### config.mk
export PLATFORM = asap7
export DESIGN_NAME = arb_mux
export DESIGN_NICKNAME = d
export VERILOG_FILES = /design/src/rtl/arb_mux.sv
export SDC_FILE = /design/constraint.sdc
export NUM_CORES = 1
export LEC_CHECK = 0
export BUFFER_PORTS_ARGS = -buffer_cell BUFx2_ASAP7_75t_R
export CAP_MARGIN = 0
export CORE_MARGIN = 2.5
export CORE_UTILIZATION = 40
export CORNER = BC
export DETAILED_ROUTE_END_ITERATION = 16
export GPL_TIMING_DRIVEN = 0
export PLACE_DENSITY = 0.74
export SYNTH_ARGS = -nofsm -noshare
export SYNTH_HDL_FRONTEND = slang
export SYNTH_SLANG_ARGS = --single-unit
export TNS_END_PERCENT = 50
### constraint.sdc
# times in ps, capacitances in fF
create_clock -name clk -period 370 [get_ports clk]
set_clock_uncertainty 15 [all_clocks]
set_input_delay 55.5 -clock clk [delete_from_list [all_inputs] [get_ports clk]]
set_output_delay 55.5 -clock clk [all_outputs]
set_load 5 [all_outputs]
### src/rtl/arb_mux.sv
// Round-robin / forced-select valid-ready multiplexer with a registered output stage.
// Merges INPUTS request streams onto one downstream port; the pointer wraps at INPUTS.
module arb_mux #(
  parameter  int DATA_WIDTH = 32,
  parameter  int INPUTS     = 4,
  localparam int SEL_W      = $clog2(INPUTS)
) (
  input  logic                  clk,
  input  logic                  rst,
  input  logic [DATA_WIDTH-1:0] in_data [INPUTS],
  input  logic [INPUTS-1:0]     in_valid,
  output logic [INPUTS-1:0]     in_ready,
  input  logic                  force_en,
  input  logic [SEL_W-1:0]      force_addr,
  output logic [DATA_WIDTH-1:0] out_data,
  output logic [SEL_W-1:0]      out_src,
  output logic                  out_valid,
  input  logic                  out_ready
);

  localparam logic [SEL_W:0]   INPUTS_W = (SEL_W+1)'(INPUTS);
  localparam logic [SEL_W-1:0] LAST_RST = SEL_W'(INPUTS-1);

  logic [DATA_WIDTH-1:0] out_data_r;
  logic [SEL_W-1:0]      out_src_r;
  logic                  out_valid_r;
  logic [SEL_W-1:0]      last_r;

  logic                  load_en_s;
  logic                  rr_found_s;
  logic [SEL_W-1:0]      rr_idx_s;
  logic [SEL_W:0]        cand_s;
  logic                  rr_pick_s;
  logic                  force_in_range_s;
  logic                  win_found_s;
  logic [SEL_W-1:0]      win_idx_s;
  logic                  xfer_s;

  // Round-robin search starting one past the last granted channel, modulo INPUTS.
  always_comb begin
    rr_found_s = 1'b0;
    rr_idx_s   = '0;
    cand_s     = '0;
    rr_pick_s  = 1'b0;
    for (int k = 1; k <= INPUTS; k++) begin
      cand_s     = {1'b0, last_r} + (SEL_W+1)'(k);
      cand_s     = (cand_s >= INPUTS_W) ? (cand_s - INPUTS_W) : cand_s;
      rr_pick_s  = !rr_found_s && in_valid[cand_s[SEL_W-1:0]];
      rr_idx_s   = rr_pick_s ? cand_s[SEL_W-1:0] : rr_idx_s;
      rr_found_s = rr_found_s | rr_pick_s;
    end
  end

  // Winner selection: forced mode only ever grants force_addr, and only when in range.
  always_comb begin
    load_en_s        = !out_valid_r || out_ready;
    force_in_range_s = ({1'b0, force_addr} < INPUTS_W);
    if (force_en) begin
      if (force_in_range_s) begin
        win_found_s = in_valid[force_addr];
      end else begin
        win_found_s = 1'b0;
      end
      win_idx_s = force_addr;
    end else begin
      win_found_s = rr_found_s;
      win_idx_s   = rr_idx_s;
    end
    xfer_s = !rst && load_en_s && win_found_s;
  end

  // One-hot accept towards the winning channel.
  always_comb begin
    in_ready = '0;
    for (int i = 0; i < INPUTS; i++) begin
      in_ready[i] = xfer_s && (win_idx_s == SEL_W'(i));
    end
  end

  // Output register and round-robin pointer.
  always_ff @(posedge clk) begin
    if (rst) begin
      out_data_r  <= '0;
      out_src_r   <= '0;
      out_valid_r <= 1'b0;
      last_r      <= LAST_RST;
    end else if (xfer_s) begin
      out_data_r  <= in_data[win_idx_s];
      out_src_r   <= win_idx_s;
      out_valid_r <= 1'b1;
      last_r      <= force_en ? last_r : win_idx_s;
    end else if (out_ready) begin
      out_valid_r <= 1'b0;
    end
  end

  assign out_data  = out_data_r;
  assign out_src   = out_src_r;
  assign out_valid = out_valid_r;

endmodule

==> results of run 1 <==
kinds of logic (layout without fill, tap and decap cells):
family / count (synthesis) / count (layout) / share of synthesized area
simple gates: 207 / 207 / 0.4355
buf+inv: 83 / 262 / 0.1332
compound gates: 59 / 59 / 0.1766
flops: 37 / 37 / 0.2547
synth_stat cells (all sizes together):
library cell	n	area share
DFFHQN	37	0.25
OA31	1	0.0052
AO32	16	0.044
OR4	19	0.046
NAND2	6	0.012
NOR2	4	0.0083
OR2	2	0.0041
AND5	1	0.0028
AND4	2	0.0048
OA211	5	0.014
OAI21	4	0.011
OA21	4	0.0096
AOI21	3	0.0083
AND3	75	0.15
OR3	37	0.076
AO22	17	0.059
AO21	5	0.010
OAI22	1	0.0034
AND2	61	0.13
BUF	39	0.087
AO31	1	0.0055
OA22	1	0.0034
INV	44	0.046
AO221	1	0.0034
final timing paths:
check	endpoint	slack, ps	depth (start not counted)
setup / recovery	in_ready[2]	39	8
hold / removal	last_r[1]	23	3
setup reg to reg	out_data[13]	115	10
hold reg to reg	out_data[1]	29	2
through the flow:
step	utilization	hold WS (ps)	total power [mW]	setup WS (ps)	area, um2
after CTS	0.5650	21.50	0.5675	39.87	57.61
after global routing	0.5650	22.23	0.5833	27.57	57.61
after floorplan	-	38.01	0.4123	86.73	42.35
after global placement	0.5596	27.97	0.4923	59.43	57.05
final	0.5650	22.99	0.5653	39.15	57.61
after detailed placement	0.5596	28.31	0.4939	58.53	57.05
final cells by class:
type	instances	area, um2
Tap cell	74	2.158
Inverter	44	1.939
Clock buffer	7	0.5540
Multi-Input combinational cell	266	25.92
Timing Repair Buffer	172	12.54
Fill cell	619	44.35
Buffer	39	3.703
Sequential cell	37	10.79
state kept, by name, indices dropped and copies added (netlist names):
| name | cells |
|---|---|
| last_r | 2 |
| out_src | 2 |
| out_data | 32 |
| out_valid | 1 |
per-layer routing:
layer  GRT usage  up-vias
M4       0.04091      126
M5       0.06239        2
M2        0.1449     2229
M6             0        2
M7             0        -
M3        0.1384      347
M1             -     1707
where the power goes:
part           internal [mW]  switching (mW)
combinational          0.146           0.150
clock                 0.0282          0.0499
sequential             0.185         0.00648
total                  0.358           0.207
tightest hold or removal path, delay by kind of cell:
| family | cells | cell delay [ps] |
|---|---|---|
| AOI/OAI and AO/OA | 1 | 7 |
| buffers and inverters | 2 | 26 |
==> flow_summary.yaml, run 1 <==
job:
  maxCapViolCount: 0
floorplanning:
  num_io_pins: 177
  die_area_um2: 233.8
  die_h_um: 15.29
  start_util: 0.4154
  fp.dieW_um: 15.29
  rows: 37
  coreArea_um2: 102.0
clock_network:
  cts_tree: "built"
  clk_path_buf_depth: 2
  clockRootBuffer: "BUFx2"
  clock-sinks: 37
  htreeDepth: 2
  ctsHoldBuffers: 0
  clk_pin_slew_ps: 24
  cts_buffers: 5
  cts_resized: 0
  clkLatencyLatePin_ps: 38
  post-cts-setup-buffers: 0
critical_path:
  crit_top_cell: "BUFx2"
  worstSetupEndpointType: "output port"
  crit_required_ps: 300
  cp_num_buf_inv: 4
  worstPathCellList: "BUFx3 > INVx1 > AND4x1 > OA21x2 > OA31x2 > BUFx2 > AND3x1 > BUFx2"
  critical_path_class: "flip-flop to output port"
  rr_startpoint: "last_r[1]"
  worstPathMaxFanout: 10
  startpoint: "last_r[1]"
  worstSetupStartpointType: "flip-flop"
  worstPathArrival_ps: 260
  cp_top_family: "buffers and inverters"
  cp_slowest_cell: "DFFHQNx1"
  slowest_delay_ps: 37
drt:
  wl_m2_um: 488
  drt_iter0_markers: 127
  post_drt_wl_per_cell_um: 2.477
  route.m3.wl_um: 644
  drtPass1Iterations: 4
  ant_nets: 0
  wl_mm: 1.583
  wl_m4_um: 224
  drc_errors: 0
  drt-vias-per-instance: 6.906
  vias: 4413
sta:
  fmax_mhz: 3022
  hold_viol_final: 0
  tightest_slew_ps: 38.08
  slew_violations: 0
  fin_crit_sh: 0.8942
  tns_ps: 0
  finalSetupViolCount: 0
  rsz0062_at_grt: "false"
  slew_headroom: 0.8810
  period_needed_ps: 330.9
place:
  place.gp.congestion: 0.5768
  numPortBuffers: 172
  place_inst: 632
  hpwlAfterDp_mm: 1.325
final_layout:
  drive_above_1_share: 0.5504
  area_growth_pct: 36.01
  fin_nets: 703
  antenna_cells: 0
  most-common-layout-cells: "BUFx2 (202), AND3x1 (75), AND2x2 (61), INVx1 (43)"
  final_common_cell: "BUFx2"
  instances_no_fill: 639
global_route:
  grt_pass1_vias: 4270
  grt_start_max_net_pins: 11
  grt_pass1_wl_mm: 2.278
  track_usage: 0.07778
  overflow: 0
logic_synthesis:
  avgSynthCellArea_um2: 0.1097
  ys_warn_count: 1
  yosysSeqAreaShare: 0.2547
  syn_area_um2: 42.36
  synth_cell_types: 28
  synthCells: 386
  synth-seq-cells: 37
  synth_nets: 524
worst_hold_path:
  hold_start: "rst"
  holdCritPathClass: "input port to flip-flop"
power:
  power.leakage_nw: 38.81
  ir_drop_mv: 2.700
  power.density_nw_per_um2: 9813
run_status:
  status: "completed"
Power figures use the tool's default switching activity.
==> run 2: changes to the inputs <==
CORE_UTILIZATION = 50   (was 40)
PLACE_DENSITY = 0.89   (was 0.74)
==> flow_summary.yaml, run 2 (same netlist as run 1, synthesis figures left out) <==
floorplanning:
  die_h_um: 14.20
  die_area_um2: 201.7
  fp.dieW_um: 14.20
  num_io_pins: 177
  rows: 33
  coreArea_um2: 81.31
  start_util: 0.5209
sta:
  hold_viol_final: 0
  finalSetupViolCount: 0
  tns_ps: 0
  rsz0062_at_grt: "false"
  fin_crit_sh: 0.8996
  tightest_slew_ps: 36.35
  slew_violations: 0
  slew_headroom: 0.8864
  period_needed_ps: 332.9
  fmax_mhz: 3004
  finalWorstSetupSlack_ps: 37.14
power:
  power.density_nw_per_um2: 10200
  p_seq_frac: 0.325
  power_frac_clock: 0.172
  power.leakage_nw: 39.08
  p_int_mw: 0.3796
  ir_drop_mv: 3.125
  p_sw_mw: 0.2082
  swShare: 0.3542
  pwr-share-comb: 0.503
clock_network:
  clk_path_buf_depth: 2
  clockRootBuffer: "BUFx2"
  htreeDepth: 2
  clk_pin_slew_ps: 25
  cts_resized: 0
  post-cts-setup-buffers: 0
  clkLatencyLatePin_ps: 39
  clock-sinks: 37
  cts_buffers: 5
  ctsHoldBuffers: 0
  cts_tree: "built"
final_layout:
  fin_nets: 703
  antenna_cells: 0
  final_common_cell: "BUFx2"
  largest_register_ffs: 32
  drive_above_1_share: 0.5512
  most-common-layout-cells: "BUFx2 (201), AND3x1 (75), AND2x2 (61), INVx1 (43)"
  fillers: 492
  area_growth_pct: 36.11
drt:
  post_drt_wl_per_cell_um: 2.432
  wl_m2_um: 498
  drt-vias-per-instance: 6.954
  drtPass1Iterations: 4
  wl_mm: 1.537
  vias: 4395
  drt_iter0_markers: 122
  ant_nets: 0
  route.m3.wl_um: 625
  wl_m4_um: 201
  drc_errors: 0
place:
  hpwlAfterDp_mm: 1.288
  numPortBuffers: 172
  dpl_worst_slack_ps: 59.41
  place.gp.congestion: 0.5880
global_route:
  grt_pass1_wl_mm: 2.223
  use_m2: 0.1770
  track_usage: 0.08782
  grt_use_m4: 0.03837
  grt-busiest-layer: "M2"
  grt_pass1_vias: 4127
  gr-usage-m3: 0.1526
  overflow: 0
  grt_start_max_net_pins: 12
job:
  maxCapViolCount: 0
critical_path:
  worstSetupEndpointType: "output port"
  worstPathMaxFanout: 10
  worstSetupStartpointType: "flip-flop"
  worstPathArrival_ps: 262
  critical_path_class: "flip-flop to output port"
  crit_required_ps: 300
worst_hold_path:
  holdCritPathClass: "input port to flip-flop"
run_status:
  status: "completed"
[run 2: cell types whose count changed in the layout (fill, tap and decap cells not counted), sizes merged]
| cell | before | now |
|---|---|---|
| BUF | 218 | 219 |
[run 2: path summary, 6_finish.rpt]
kind / startpoint / end / slack [ps] / depth (start not counted)
max: last_r[1] / in_ready[3] / 37 / 8
min: rst / last_r[1] / 22 / 3
max reg2reg: last_r[1] / out_data[17] / 118 / 9
min reg2reg: out_data[2] / out_data[2] / 29 / 2
[run 2: area by class of cell]
type,instances,area [um2],share of cell area
timing repair buffer,172,12.54,0.2175
multi-input combinational,266,25.92,0.4497
inverter,44,1.939,0.03364
tap,66,1.925,0.03338
sequential,37,10.79,0.1872
clock buffer,8,0.8311,0.01442
buffer,39,3.703,0.06424
[run 2: stage by stage]
step	hold slack [ps]	util	cells	area (um2)	power [mW]
floorplan	38.01	-	386	42.35	0.4123
global placement	27.98	0.6988	624	56.82	0.4901
detailed placement	28.23	0.6988	624	56.82	0.4923
CTS	21.80	0.7090	632	57.65	0.5885
global route	21.74	0.7090	632	57.65	0.6045
finish	22.17	0.7090	632	57.65	0.5878
[run 2: power groups by stage]
stage | registers (mW) | clock network [mW] | logic, mW
after floorplan | 0.197 | 0 | 0.216
after global placement | 0.197 | 0 | 0.293
after detailed placement | 0.197 | 0 | 0.295
after CTS | 0.191 | 0.101 | 0.296
after global routing | 0.192 | 0.105 | 0.307
final | 0.191 | 0.101 | 0.296
[run 2: routing by layer]
| metal | up-vias | share of wire |
|---|---|---|
| M1 | 1708 | - |
| M2 | 2163 | 0.32 |
| M3 | 397 | 0.41 |
| M4 | 127 | 0.13 |
| M5 | 0 | 0.14 |
| M6 | 0 | 0 |
| M7 | - | 0 |
[run 2: worst max-delay path, stage by stage, from the launching register on]
cell and delay (ps):
DFFHQNx1 38, BUFx3 20, INVx1 17, AND4x1 28
OA21x2 18, OA31x2 29, BUFx2 28, AND3x1 21
BUFx2 20
